$ cat src/rtl/capture_ctrl.sv
// Capture sequencer: arm -> pre-trigger history -> Nth trigger hit -> post samples -> window report.
// Latency: probe sample written one cycle after it is seen; no backpressure, one RAM write per busy cycle.
module capture_ctrl #(
    parameter int PROBE_W = 32,
    parameter int DEPTH   = 256,
    parameter int AW      = $clog2(DEPTH),
    parameter int CNT_W   = 16
) (
    input  logic               clk,
    input  logic               rst,
    input  logic               arm,
    input  logic               abort,
    input  logic [AW-1:0]      cfg_pre_len,
    input  logic [AW-1:0]      cfg_post_len,
    input  logic [CNT_W-1:0]   cfg_trig_count,
    input  logic [PROBE_W-1:0] probe_data,
    input  logic               trigger_hit,
    output logic               wr_en,
    output logic [AW-1:0]      wr_addr,
    output logic [PROBE_W-1:0] wr_data,
    output logic               busy,
    output logic               armed,
    output logic               done,
    output logic [AW-1:0]      trig_addr,
    output logic [AW-1:0]      start_addr,
    output logic [CNT_W-1:0]   hit_cnt
);

    typedef enum logic [2:0] {
        S_IDLE,
        S_PRE,
        S_ARMED,
        S_POST,
        S_DONE
    } state_t;

    // Largest window that can never be overwritten by the circular history.
    localparam logic [AW-1:0] MAX_WIN = AW'(DEPTH - 2);

    state_t           state;
    logic [AW-1:0]    pre_len;
    logic [AW-1:0]    post_len;
    logic [CNT_W-1:0] trig_n;
    logic [AW-1:0]    nxt_addr;
    logic [AW-1:0]    end_addr;

    logic [AW-1:0]    pre_eff;
    logic [AW-1:0]    post_room;
    logic [AW-1:0]    post_eff;
    logic [CNT_W-1:0] n_eff;
    logic [CNT_W-1:0] hit_inc;

    always_comb begin
        pre_eff   = (cfg_pre_len > MAX_WIN) ? MAX_WIN : cfg_pre_len;
        post_room = MAX_WIN - pre_eff;
        post_eff  = (cfg_post_len > post_room) ? post_room : cfg_post_len;
        n_eff     = (cfg_trig_count == '0) ? CNT_W'(1) : cfg_trig_count;
        hit_inc   = (&hit_cnt) ? hit_cnt : hit_cnt + 1'b1;
    end

    always_ff @(posedge clk) begin
        if (rst) begin
            state      <= S_IDLE;
            wr_en      <= 1'b0;
            wr_addr    <= '0;
            wr_data    <= '0;
            busy       <= 1'b0;
            armed      <= 1'b0;
            done       <= 1'b0;
            trig_addr  <= '0;
            start_addr <= '0;
            hit_cnt    <= '0;
            pre_len    <= '0;
            post_len   <= '0;
            trig_n     <= '0;
            nxt_addr   <= '0;
            end_addr   <= '0;
        end else if (abort) begin
            state <= S_IDLE;
            wr_en <= 1'b0;
            busy  <= 1'b0;
            armed <= 1'b0;
            done  <= 1'b0;
        end else begin
            // busy mirrors PRE/ARMED/POST, so every such cycle streams one sample.
            wr_en <= 1'b0;
            if (busy) begin
                wr_en    <= 1'b1;
                wr_addr  <= nxt_addr;
                wr_data  <= probe_data;
                nxt_addr <= nxt_addr + 1'b1;
            end
            case (state)
                S_IDLE, S_DONE: begin
                    if (arm) begin
                        pre_len  <= pre_eff;
                        post_len <= post_eff;
                        trig_n   <= n_eff;
                        hit_cnt  <= '0;
                        done     <= 1'b0;
                        busy     <= 1'b1;
                        wr_en    <= 1'b1;
                        wr_addr  <= '0;
                        wr_data  <= probe_data;
                        nxt_addr <= AW'(1);
                        if (pre_eff == '0) begin
                            state <= S_ARMED;
                            armed <= 1'b1;
                        end else begin
                            state <= S_PRE;
                        end
                    end
                end
                S_PRE: begin
                    if (nxt_addr == pre_len) begin
                        state <= S_ARMED;
                        armed <= 1'b1;
                    end
                end
                S_ARMED: begin
                    if (trigger_hit) begin
                        hit_cnt <= hit_inc;
                        if (hit_inc == trig_n) begin
                            // The hit lags its sample by one cycle: the sample on the
                            // write port right now is the trigger sample (post sample 1).
                            trig_addr  <= wr_addr;
                            start_addr <= wr_addr - pre_len;
                            end_addr   <= wr_addr + post_len - 1'b1;
                            armed      <= 1'b0;
                            if (post_len <= AW'(1)) begin
                                state <= S_DONE;
                                busy  <= 1'b0;
                                done  <= 1'b1;
                                wr_en <= 1'b0;
                            end else begin
                                state <= S_POST;
                            end
                        end
                    end
                end
                S_POST: begin
                    if (wr_addr == end_addr) begin
                        state <= S_DONE;
                        busy  <= 1'b0;
                        done  <= 1'b1;
                        wr_en <= 1'b0;
                    end
                end
                default: state <= S_IDLE;
            endcase
        end
    end

endmodule

$ cat config.mk
export PLATFORM = asap7
export DESIGN_NAME = capture_ctrl
export DESIGN_NICKNAME = d
export VERILOG_FILES = /design/src/rtl/capture_ctrl.sv
export SDC_FILE = /design/constraint.sdc
export NUM_CORES = 1
export LEC_CHECK = 0
export BUFFER_PORTS_ARGS = -buffer_cell BUFx4_ASAP7_75t_R
export CAP_MARGIN = 15
export CORE_ASPECT_RATIO = 0.8
export CORE_MARGIN = 2.5
export CORE_UTILIZATION = 40
export CORNER = BC
export DETAILED_ROUTE_END_ITERATION = 6
export PLACE_DENSITY = 0.73
export SYNTH_ARGS = -nofsm -noshare
export SYNTH_HDL_FRONTEND = slang
export SYNTH_SLANG_ARGS = --single-unit
$ cat constraint.sdc
# times in ps, capacitances in fF
create_clock -name clk -period 349 [get_ports clk]
set_input_delay 34.9 -clock clk [delete_from_list [all_inputs] [get_ports clk]]
set_output_delay 34.9 -clock clk [all_outputs]
set_load 0.5 [all_outputs]
After elaboration in Yosys (flattened, before gate mapping)

Cells that the tools add are included.

Register bits after elaboration: 127
Input port bits: 69
Output and inout bits: 76
Logic and storage cells: 103

Add/sub/neg operators: 6
Magnitude comparators: 3
Eq/ne operators: 14
Muxes and demuxes: 49
Bitwise operators: 1
Reductions and logical operators: 15

Operator list:

| kind                    | count |
|---|---|
| $mux W32                | 3 |
| $mux W16                | 4 |
| $mux W8                 | 8 |
| $pmux W16 S2            | 1 |
| $mux W1                 | 21 |
| $mux W3                 | 6 |
| $add A16 B1 Y16 const B | 1 |
| $eq A16 B16 Y1          | 1 |
| $eq A8 B8 Y1            | 2 |
| $logic_not A16 Y1       | 1 |
| $reduce_and A16 Y1      | 1 |
| $ne A2 B2 Y1 const B    | 7 |
| $pmux W1 S3             | 4 |
| $pmux W3 S4             | 1 |
| $reduce_and A6 Y1       | 2 |
| $add A8 B1 Y8 const B   | 1 |
| $add A8 B8 Y8           | 1 |
| $gt A8 B8 Y1            | 1 |
| $gt A8 B8 Y1 const B    | 1 |
| $le A8 B1 Y1 const B    | 1 |
| $logic_not A8 Y1        | 1 |
| $reduce_and A4 Y1       | 2 |
| $sub A8 B1 Y8 const B   | 1 |
| $sub A8 B8 Y8           | 1 |
| 12 further kinds        | 15 |

Depth between registers and ports, before layout

Gate-level depths: netlist (run 1).

Word-level depth: 6
Depth in mapped cells: 18
Gate-level depth less buffers: 17

Least setup slack after synthesis (run 1)

OpenSTA, ideal clock, no wires.

Kind: register -> register
From: register wr_addr[0]
To: register start_addr[7]
Library setup time: 12.7 ps
Data arrival time: 315.2 ps
Data required time: 336.3 ps
Slack: 21.0 ps
Stages on the path, launching flop included: 19
Path buffers: 1
Clock period less this slack: 328.0 ps
Path through: DFFHQNx1 -> BUFx2 -> INVx1 -> NOR2x1 -> FAx1 -> INVx1 -> FAx1 -> INVx1 -> FAx1 -> INVx1 -> FAx1 -> INVx1 -> FAx1 -> INVx1 -> FAx1 -> XNOR2x2 -> XNOR2x2 -> AND4x1 -> AOI211x1

Cells in the longest elaborated chain, start to end: 1

RTL lines:

| element                | RTL line | source |
|---|---|---|
| start, declared        | 19       | `output logic [AW-1:0] wr_addr,` |
| start signal, assigned | 89       | `wr_addr <= nxt_addr;` |
| $sub A8 B8 Y8          | 127      | `start_addr <= wr_addr - pre_len;` |
| end signal, assigned   | 127      |  |
| end, declared          | 25       | `output logic [AW-1:0] start_addr,` |

No other way between the ends.
A chain may end at the register's enable or synchronous reset.

Worst setup path after layout (run 1)

From: register hit_cnt[4]
To: register end_addr[0]

Cells in the longest elaborated chain, start to end: 4
Elaborated cells on any way between the ends: 5
Those cells by class: add/sub: 1; eq/ne: 1; mux: 1; reduce/logical: 2

RTL lines:

| element                                               | RTL line | source |
|---|---|---|
| start, declared                                       | 26       | `output logic [CNT_W-1:0] hit_cnt` |
| start signal, assigned                                | 122      | `hit_cnt <= hit_inc;` |
| $add A16 B1 Y16 or $reduce_and A16 Y1 (tied branches) | 58       | `hit_inc = (&hit_cnt) ? hit_cnt : hit_cnt + 1'b1;` |
| $mux W16 (*)                                          | 58       |  |
| $eq A16 B16 Y1 (*)                                    | 123      | `if (hit_inc == trig_n) begin` |
| $reduce_and A4 Y1 (no line) (*)                       | -        |  |
| end signal, assigned                                  | 128      | `end_addr <= wr_addr + post_len - 1'b1;` |
| end, declared                                         | 45       | `logic [AW-1:0] end_addr;` |

Every way passes the cells marked *; elsewhere a longest branch is shown, timed or not.

==> results.env, run 1 <==
PORT-BUFFER-COUNT=144
CTS_HTREE_LEVELS=4
GP_ROUTABILITY_CONGESTION=0.5444
DR.FIRST_ITER.DRC_COUNT=251
WORST_IR_DROP_VDD_mV=4.846
CORE_AREA_UM2=273.2
ROUTEDWLPERCELL_UM=2.346
SYNTH_AREA_LEADER_CELL='DFFHQNx1_ASAP7_75t_R'
MAX_CAP_VIOLATIONS=0
FINALMAXSLEWVIOLATIONS=0
CLK_LATENCY_PS=63
WORST_EP_ARRIVAL_TIME_PS=400
ROUTE.DETAILED.VIAS_PER_INST=7.354
TIMING.CRITICAL_PATH.FANOUT_MAX=17
SYNTH.NET_COUNT=973
PLACEDINSTANCEAREA_UM2=128.6
GATE_COUNT_POST_SYNTH=893
DIE_AREA_UM2=476.6
CRITICAL_PATH.ENDPOINT_TYPE='register'
MAX_SLEW.WORST_PIN.SLEW_PS=159.5
CRITPATHLAUNCHTYPE='register'
TOTALWIRELENGTH_UM=2808
INTERNAL-POWER_mW=1.360
DR_DRC_COUNT=0
YS_ASYNC_SR_FRACTION_PCT=0
CLOCK_SINK_COUNT=127
MOST_COMMON_CELL_IN_THE_NETLIST='INVx1_ASAP7_75t_R'
SYNTH_CELL_TYPES=41
POWER.LEAKAGE_nW=94.23
TOTAL_TRACK_USAGE_PCT=6.875
IO_PINS=145
M3ROUTEDLENGTH_UM=1227
AVGSYNTHCELLAREA_UM2=0.1266
TIMING.MAX_SLEW.REL_SLACK_PCT=50.15
FIN_AREA_UM2=138.5
SYNTH_TOP_FLOP_CELL='DFFHQNx1_ASAP7_75t_R'
NETSWITCHINGFRACTION_PCT=28.17
TIMING.FINAL.CRIT_SHARE_PCT=97.90
RUN_STATUS='finished clean'
SHARE_CLK_OF_TOTAL_POWER_PCT=36.4
TIMING_WORST_SETUP_PATH_TYPE='register to register'
FIRST_PASS_ITERS=4
GRT_START_MAX_NET_PINS=49
PLACE_HPWL_UM=2114
NUM_CTS_BUFFERS=17
DRIVE_GT1_SHARE_PCT=43.34
YS_TOP_CELLS_BY_COUNT='INVx1_ASAP7_75t_R (132), DFFHQNx1_ASAP7_75t_R (127), OA211x2_ASAP7_75t_R (64)'
POST-SYNTH-TOP-AREA-FRACTION_PCT=32.77
WIRE_LENGTH_OF_THE_FIRST_GLOBAL_ROUTING_PASS_UM=4247
M4ROUTEDLENGTH_UM=342
VIAS=8803
CLKSLEWWORSTSETUPHOLDPATHS_PS=12
PART_OF_THE_POWER_IN_COMBINATIONAL_LOGIC_PCT=28.5
HIGHEST_ATTAINABLE_CLOCK_FREQUENCY_GHz=2.927
YS_SEQ_ELEMENTS=127
SWITCHINGPOWER_mW=0.5336
CTS_TREE='built'
WIRELENGTH_M2_UM=1119
INITIAL_CORE_UTIL_PCT=41.37
PART_OF_THE_YOSYS_AREA_USED_FOR_SEQUENTIAL_ELEMENTS_PCT=32.77
SYNTH_WARNINGS=1
FP.DIEW_UM=23.79
SYNTH_AREA_UM2=113.0
COUNT_OF_FILL_CELLS_ADDED_DURING_FILLER_INSERTION=1353
POWER_FRAC_SEQ_PCT=35.0
ANTENNADIODECOUNT=0
CLOCK_TREE.BUFFER_DEPTH=2
AREA_GROWTH_SYN_TO_LAYOUT_PCT=22.55
HOLD_PATH.CLASS='input port to register'
WORST_CLOCK_SKEW_PS=4.414
SYNTHTOPCELLSBYAREA='DFFHQNx1_ASAP7_75t_R (33%), OA211x2_ASAP7_75t_R (6.6%), XNOR2x2_ASAP7_75t_R (5.4%)'
REQUIRED_PS=408
TIMING.FINAL.CRIT_PERIOD_PS=341.7
STD_CELL_ROWS=54
DRT.ANTENNA.VIOLATING_NETS=0
FINAL_SETUP_TNS_PS=0
TOTAL_COUNT_OF_HOLD_CHECK_FAILURES_IN_THE_FINAL_REPORT=0
POWER.DENSITY_nW_PER_UM2=13670
GRT_OVERFLOW=0
DIE_H_UM=20.03
RSZ0062_AT_GRT='no'
FIRST_GLOBAL_VIAS=7876
CELL_AT_THE_ROOT_OF_THE_CLOCK_TREE='BUFx4_ASAP7_75t_R'
FINALNETCOUNT=1156
FINALSETUPVIOLCOUNT=0
-- logic make-up (layout without fill, tap and decap cells) --
group                      after synthesis  count (layout)  share of synthesized area [%]
buffers and inverters                  194             389                          9.599
adders and majority gates               13              13                          2.219
AOI/OAI and AO/OA                      204             204                          22.13
xor gates and xnor gates                61              61                          8.657
DFF                                    127             127                          32.77
and+or+nand+nor                        294             295                          24.63
-- sequential cells by signal (all words and copies together), names as in the netlist, 3 cells and up --
name and cells:
trig_n 16, wr_addr 8, hit_cnt 16, wr_data 32, state 3, post_len 8, end_addr 8, trig_addr 8
nxt_addr 8, start_addr 8, pre_len 8
-- cell usage in the layout, fill, tap and decap left out, drive strengths merged, types with 4 or more instances in the layout --
cell,Yosys,layout
AOI211,31,31
AO32,9,9
AO21,32,32
OAI21,6,6
AND4,39,39
XNOR2,38,38
NOR2,37,37
OR2,15,15
OR3,60,60
XOR2,23,23
AOI21,12,12
AND2,23,23
INV,132,140
OA211,64,64
DFFHQN,127,127
BUF,62,249
NAND3,5,6
OR5,5,5
OR4,20,20
FA,11,11
AND3,24,24
OA22,4,4
AND5,7,7
NAND2,57,57
OA21,35,35
-- cell type report --
| class | count | area [µm²] | share of cell area (%) |
|---|---|---|---|
| inverters | 132 | 5.774 | 4.169 |
| well taps | 108 | 3.149 | 2.274 |
| clock buffers | 24 | 5.220 | 3.769 |
| clock inverters | 8 | 0.7290 | 0.5264 |
| repair buffers | 225 | 21.27 | 15.36 |
| multi-input cells | 573 | 65.32 | 47.16 |
| flip-flops and latches | 127 | 37.03 | 26.74 |
-- power groups by stage --
stage	combinational [mW]	sequential [mW]	clock, mW
2_1_floorplan	0.413	0.674	0
3_3_place_gp	0.523	0.681	0
3_5_place_dp	0.525	0.681	0
4_1_cts	0.540	0.664	0.695
5_1_grt	0.566	0.666	0.713
6_report	0.540	0.664	0.690
-- what timing repair did --
action,CTS,global route
setup buffers,0,0
hold endpoints to repair,50,1
hold buffers,50,1
resized for setup,0,2
endpoints found under the setup margin,0,24
-- path summary, 6_finish.rpt --
check	start	end	slack [ps]	depth (start not counted)
worst min register to register	post_len[7]$_SDFFE_PP0P_	post_len[7]$_SDFFE_PP0P_	40	1
worst min-delay path	cfg_pre_len[5]	pre_len[5]$_SDFFE_PP0P_	3	2
worst max-delay path	hit_cnt[4]$_SDFFE_PP0P_	end_addr[0]$_SDFFE_PP0P_	7	9
worst max register to register	hit_cnt[4]$_SDFFE_PP0P_	end_addr[0]$_SDFFE_PP0P_	7	9
-- per-stage QoR --
stage | hold slack (ps) | total power [mW] | std cells | util [%] | setup slack [ps]
floorplan | 38.05 | 1.087 | 893 | - | 21.02
global placement | 39.32 | 1.204 | 1113 | 47.09 | 4.243
detailed placement | 39.64 | 1.206 | 1113 | 47.09 | 1.867
CTS | 0.1578 | 1.899 | 1195 | 50.60 | 1.915
global route | 0.09850 | 1.945 | 1197 | 50.69 | 1.466
finish | 3.032 | 1.894 | 1197 | 50.69 | 7.343
-- layer usage --
layer  GRT usage, %  part of all wire (%)
M7                0                     0
M6                0                     0
M5            2.095                   4.2
M4            3.439                    12
M3            12.02                    44
M2            16.29                    40
-- worst max-delay path: stages, from the launching register on --
cell and delay [ps]:
DFFHQNx1_ASAP7_75t_R 37, OR5x2_ASAP7_75t_R 50, OR5x2_ASAP7_75t_R 54, OA21x2_ASAP7_75t_R 25, XNOR2x2_ASAP7_75t_R 21, AND5x2_ASAP7_75t_R 29, AND4x2_ASAP7_75t_R 28, BUFx6f_ASAP7_75t_R 20
NAND3x1_ASAP7_75t_R 34, AO21x1_ASAP7_75t_R 30
No activity file was read; power rests on OpenSTA's default activity.
==> run 2, diff against run 1 <==
PLACE_DENSITY = default   (was 0.73)
==> run 2 against run 1 <==
Against the previous run: critical path depth unchanged; combinational power increased by 1%; critical endpoint is now state[0]$_SDFFE_PP0P_; core utilization increased by 0.34 points.
==> results.env, run 2 (synthesis results as in run 1) <==
DPL.CELL_COUNT=1114
HOLD_PATH.CLASS='input port to register'
FINALNETCOUNT=1158
IO_PINS=145
FINALSETUPVIOLCOUNT=0
FINALMAXSLEWVIOLATIONS=0
PORT-BUFFER-COUNT=144
REQUIRED_PS=402
LARGEST_REGISTER_FFS=32
CELL_AT_THE_ROOT_OF_THE_CLOCK_TREE='BUFx4_ASAP7_75t_R'
PLACEDINSTANCEAREA_UM2=128.8
NETSWITCHINGFRACTION_PCT=27.36
ROUTE.DETAILED.VIAS_PER_INST=7.184
GRT_START_MAX_NET_PINS=49
CRITICAL_PATH.ENDPOINT_TYPE='register'
FINAL_SETUP_TNS_PS=0
PLACE_HPWL_UM=2147
LEADING_CELL_TYPES_IN_THE_LAYOUT_FILL_AND_TAPS_EXCLUDED='BUFx4_ASAP7_75t_R (145), INVx1_ASAP7_75t_R (132), DFFHQNx1_ASAP7_75t_R (127), OA211x2_ASAP7_75t_R (64), OR3x1_ASAP7_75t_R (60)'
FIRST_GLOBAL_VIAS=7772
GRT_OVERFLOW=0
TIMING_WORST_SETUP_PATH_TYPE='register to register'
FIRST_PASS_ITERS=4
AREA_GROWTH_SYN_TO_LAYOUT_PCT=23.36
DESIGN_POWER_TOTAL_mW=1.968
WORST_IR_DROP_VDD_mV=4.316
POWER.DENSITY_nW_PER_UM2=14120
VIAS=8607
WIRE_LENGTH_OF_THE_FIRST_GLOBAL_ROUTING_PASS_UM=4319
RUN_STATUS='finished clean'
GP_ROUTABILITY_CONGESTION=0.5521
CLOCK_TREE.BUFFER_DEPTH=2
TOTAL_TRACK_USAGE_PCT=7.044
CLKSLEWWORSTSETUPHOLDPATHS_PS=12
TIMING.MAX_SLEW.REL_SLACK_PCT=52.98
CORE_AREA_UM2=273.2
FIN_AREA_UM2=139.4
POST-ROUTE-UTIL_PCT=51.03
SWITCHINGPOWER_mW=0.5384
CTS_TREE='built'
TIMING.CRITICAL_PATH.FANOUT_MAX=19
M3_USAGE_PCT=11.67
POWER.LEAKAGE_nW=95.17
INITIAL_CORE_UTIL_PCT=41.37
ANTENNADIODECOUNT=0
TOTAL_COUNT_OF_HOLD_CHECK_FAILURES_IN_THE_FINAL_REPORT=0
TOP_USAGE_LAYER='M2'
GRTUSAGEM2_PCT=17.39
DRIVE_GT1_SHARE_PCT=43.39
PART_OF_THE_POWER_IN_COMBINATIONAL_LOGIC_PCT=27.9
NUM_CTS_BUFFERS=17
CLK_LATENCY_PS=63
DR.FIRST_ITER.DRC_COUNT=230
ROUTEDWLPERCELL_UM=2.369
DIE_H_UM=20.03
HIGHEST_ATTAINABLE_CLOCK_FREQUENCY_GHz=2.940
SHARE_CLK_OF_TOTAL_POWER_PCT=38.4
REGISTERS.TOP_BY_FF_COUNT='wr_data'
CLOCK_SINK_COUNT=127
RSZ0062_AT_GRT='no'
WORST_EP_ARRIVAL_TIME_PS=393
CTS_HTREE_LEVELS=4
MAX_CAP_VIOLATIONS=0
DR_DRC_COUNT=0
TOTALWIRELENGTH_UM=2838
DIE_AREA_UM2=476.6
FINALNONFILLERCELLS=1198
REG_TOP3='wr_data x32, hit_cnt x16, trig_n x16'
TIMING.FINAL.CRIT_PERIOD_PS=340.1
FIN_WORST_HOLD_SLACK_PS=3.162
GRT_USE_M4_PCT=3.390
STD_CELL_ROWS=54
LAYOUT.CELLS.MOST_COMMON='BUFx4_ASAP7_75t_R'
FINALWORSTSETUPSLACK_PS=8.883
CRITPATHLAUNCHTYPE='register'
DRT.ANTENNA.VIOLATING_NETS=0
DPL_WORST_SLACK_PS=1.502
FP.DIEW_UM=23.79
TIMING.FINAL.CRIT_SHARE_PCT=97.45
WORST_CLOCK_SKEW_PS=4.052
MAX_SLEW.WORST_PIN.SLEW_PS=150.5
INTERNAL-POWER_mW=1.429
POWER_FRAC_SEQ_PCT=33.8
==> run 2: routing by layer <==
layer / wire [µm] / up-vias
M4: 297 / 96
M1: - / 3428
M5: 117 / 0
M3: 1183 / 455
M6: 0 / 0
M2: 1238 / 4628
M7: 0 / -
==> run 2: repair_timing <==
item                                    4_1_cts  5_1_grt
hold buffers                                 51        1
endpoints found under the hold margin        51        1
resized for setup                             0        2
setup buffers                                 0        0
endpoints found under the setup margin        0       24
==> run 2: area by class of cell <==
| class | count | area, µm² |
|---|---|---|
| Clock buffer | 25 | 5.934 |
| Clock inverter | 6 | 0.5978 |
| Fill cell | 1384 | 133.8 |
| Inverter | 132 | 5.774 |
| Multi-Input combinational cell | 573 | 65.44 |
| Sequential cell | 127 | 37.03 |
| Tap cell | 108 | 3.149 |
| Timing Repair Buffer | 227 | 21.49 |
==> run 2: worst max-delay path: stages (launching register included) <==
cell                  delay [ps]
DFFHQNx1_ASAP7_75t_R          37
OR5x2_ASAP7_75t_R             50
OR5x1_ASAP7_75t_R             55
OA21x2_ASAP7_75t_R            28
XNOR2x2_ASAP7_75t_R           21
AND5x2_ASAP7_75t_R            29
AND4x2_ASAP7_75t_R            36
BUFx3_ASAP7_75t_R             28
AO21x1_ASAP7_75t_R            21
AO32x1_ASAP7_75t_R            19
==> run 2: power groups by stage <==
stage / clock network [mW] / registers (mW) / logic (mW)
2_1_floorplan: 0 / 0.674 / 0.413
3_3_place_gp: 0 / 0.682 / 0.533
3_5_place_dp: 0 / 0.681 / 0.533
4_1_cts: 0.761 / 0.665 / 0.548
5_1_grt: 0.780 / 0.667 / 0.574
6_report: 0.755 / 0.665 / 0.548
==> run 2: final timing paths <==
check / startpoint / end / slack (ps) / depth (start not counted)
setup / recovery: hit_cnt[4]$_SDFFE_PP0P_ / state[0]$_SDFFE_PP0P_ / 9 / 9
hold / removal: arm / done$_SDFFE_PP0P_ / 3 / 3
setup reg to reg: hit_cnt[4]$_SDFFE_PP0P_ / state[0]$_SDFFE_PP0P_ / 9 / 9
hold reg to reg: post_len[7]$_SDFFE_PP0P_ / post_len[7]$_SDFFE_PP0P_ / 40 / 1
==> run 3, diff against run 2 <==
BUFFER_PORTS_ARGS = default   (was -buffer_cell BUFx4_ASAP7_75t_R)
DONT_BUFFER_PORTS = 1   (was default)
==> run 3 against run 2 <==
Against the previous run: clock skew rose by 0.15 ps; final area fell by 6.9%; combinational power fell by 8.4%; via count fell by 1.8%; non-clock buffer count fell by 67; largest cell class unchanged; cell count fell by 5.6%; maximum frequency rose by 1.3%; sequential share of layout area rose by 2.0 points; first-iteration DRC count rose by 23%; sequential cell count did not move; global-route usage fell by 0.067 points.
==> results.env, run 3 (synthesis results as in run 1) <==
ROUTE.DETAILED.VIAS_PER_INST=7.472
LAYOUT.CELLS.MOST_COMMON='INVx1_ASAP7_75t_R'
HOLD_PATH.CLASS='input port to register'
DPL_WORST_SLACK_PS=11.17
WIRE_LENGTH_OF_THE_FIRST_GLOBAL_ROUTING_PASS_UM=4229
AREA_GROWTH_SYN_TO_LAYOUT_PCT=14.89
CTS_HTREE_LEVELS=4
WORST_CLOCK_SKEW_PS=4.197
GRT_START_MAX_NET_PINS=39
DR.FIRST_ITER.DRC_COUNT=282
DESIGN_POWER_TOTAL_mW=1.925
FINALWORSTSETUPSLACK_PS=13.23
ANTENNADIODECOUNT=0
ROUTEDWLPERCELL_UM=2.512
DRT.ANTENNA.VIOLATING_NETS=0
POWER.LEAKAGE_nW=86.20
LEADING_CELL_TYPES_IN_THE_LAYOUT_FILL_AND_TAPS_EXCLUDED='INVx1_ASAP7_75t_R (132), BUFx2_ASAP7_75t_R (131), DFFHQNx1_ASAP7_75t_R (127), OA211x2_ASAP7_75t_R (64), OR3x1_ASAP7_75t_R (60)'
REGISTERS.TOP_BY_FF_COUNT='wr_data'
CLOCK_TREE.BUFFER_DEPTH=2
REQUIRED_PS=402
DR_DRC_COUNT=0
NUM_CTS_BUFFERS=17
TIMING.FINAL.CRIT_PERIOD_PS=335.8
FINALSETUPVIOLCOUNT=0
CTS_TREE='built'
CRITICAL_PATH.ENDPOINT_TYPE='register'
POWER.DENSITY_nW_PER_UM2=14820
STD_CELL_ROWS=54
CRITPATHLAUNCH='hit_cnt[3]$_SDFFE_PP0P_'
TIMING.CRITICAL_PATH.FANOUT_MAX=24
TIMING_WORST_SETUP_PATH_TYPE='register to register'
CELL_AT_THE_ROOT_OF_THE_CLOCK_TREE='BUFx4_ASAP7_75t_R'
REG_TOP3='wr_data x32, hit_cnt x16, trig_n x16'
DIE_H_UM=20.03
MAX_SLEW.WORST_PIN.SLEW_PS=199.6
IO_PINS=145
TOTALWIRELENGTH_UM=2841
HOLD_PATH.STARTPOINT='cfg_trig_count[8]'
CRITPATHLAUNCHTYPE='register'
TOTAL_COUNT_OF_HOLD_CHECK_FAILURES_IN_THE_FINAL_REPORT=0
CLOCK_SINK_COUNT=127
TIMING.FINAL.CRIT_SHARE_PCT=96.21
MAX_CAP_VIOLATIONS=0
PORT-BUFFER-COUNT=0
DRIVE_GT1_SHARE_PCT=39.69
CLK_LATENCY_PS=63
WORST_EP_ARRIVAL_TIME_PS=389
VIAS=8451
FINAL_SETUP_TNS_PS=0
RUN_STATUS='finished clean'
CORE_AREA_UM2=273.2
TIMING.MAX_SLEW.REL_SLACK_PCT=37.62
GRT_OVERFLOW=0
POST-ROUTE-UTIL_PCT=47.52
WORST_IR_DROP_VDD_mV=4.177
FINALNETCOUNT=1090
FP.DIEW_UM=23.79
HIGHEST_ATTAINABLE_CLOCK_FREQUENCY_GHz=2.978
DIE_AREA_UM2=476.6
GP_ROUTABILITY_CONGESTION=0.5416
FIRST_GLOBAL_VIAS=7570
CLKSLEWWORSTSETUPHOLDPATHS_PS=13
FINALMAXSLEWVIOLATIONS=0
INITIAL_CORE_UTIL_PCT=41.37
PLACE_HPWL_UM=2058
RSZ0062_AT_GRT='no'
TIMING.RR.START='hit_cnt[3]$_SDFFE_PP0P_'
LARGEST_REGISTER_FFS=32
TOTAL_TRACK_USAGE_PCT=6.977
FIRST_PASS_ITERS=6
==> run 3: cell types whose count changed in the layout (fill, tap and decap cells not counted), moves of 2 or more <==
cell	previous run	this run
BUFx4_ASAP7_75t_R	145	1
INVx6_ASAP7_75t_R	3	0
BUFx3_ASAP7_75t_R	26	30
BUFx12_ASAP7_75t_R	1	6
BUFx2_ASAP7_75t_R	54	131
BUFx24_ASAP7_75t_R	5	3
BUFx6f_ASAP7_75t_R	5	1
==> run 3: path summary, 6_finish.rpt <==
check / end / cells after the start / slack [ps]
setup / recovery: end_addr[1]$_SDFFE_PP0P_ / 9 / 13
hold / removal: trig_n[0]$_SDFFE_PP0P_ / 4 / 3
setup reg to reg: end_addr[1]$_SDFFE_PP0P_ / 9 / 13
hold reg to reg: trig_addr[1]$_SDFFE_PP0P_ / 1 / 40
==> run 3: metrics by stage <==
step	hold slack, ps	area (µm²)	cells
5_1_grt	0.2270	129.8	1131
3_3_place_gp	40.20	113.9	970
6_report	3.396	129.8	1131
2_1_floorplan	38.05	113.0	893
4_1_cts	0.1719	129.6	1128
3_5_place_dp	40.15	113.9	970
==> run 3: repair_timing <==
item,4_1_cts,5_1_grt
gates resized for setup,0,1
setup buffers,0,0
endpoints found under the setup margin,0,3
hold endpoints to repair,106,3
hold buffers,126,3
==> run 3: critical path, stage by stage (launching register included) <==
cell and delay, ps:
DFFHQNx1_ASAP7_75t_R 38, OR5x2_ASAP7_75t_R 50, OR5x2_ASAP7_75t_R 53, OR3x1_ASAP7_75t_R 24, OA21x2_ASAP7_75t_R 15, XOR2x2_ASAP7_75t_R 25, AND4x1_ASAP7_75t_R 42, BUFx6f_ASAP7_75t_R 27
AND5x1_ASAP7_75t_R 32, AO21x1_ASAP7_75t_R 12
==> run 3: area by class of cell <==
| type | count | area, µm² |
|---|---|---|
| fillers | 1378 | 143.4 |
| multi-input cells | 572 | 65.14 |
| flip-flops and latches | 127 | 37.03 |
| repair buffers | 160 | 12.17 |
| clock buffers | 29 | 6.342 |
| inverters | 132 | 5.774 |
| well taps | 108 | 3.149 |
| clock inverters | 3 | 0.2187 |
==> run 3: report_power, final <==
| part | internal (mW) | switching (mW) | total [mW] |
|---|---|---|---|
| logic | 0.268 | 0.234 | 0.502 |
| clock network | 0.517 | 0.240 | 0.757 |
| registers | 0.626 | 0.0391 | 0.665 |
==> run 3: layer usage <==
| layer | routed length [µm] | track usage [%] |
|---|---|---|
| M2 | 1179 | 16.68 |
| M3 | 1200 | 11.86 |
| M4 | 338 | 3.562 |
| M5 | 123 | 2.335 |
| M6 | 0 | 0 |
| M7 | 0 | 0 |
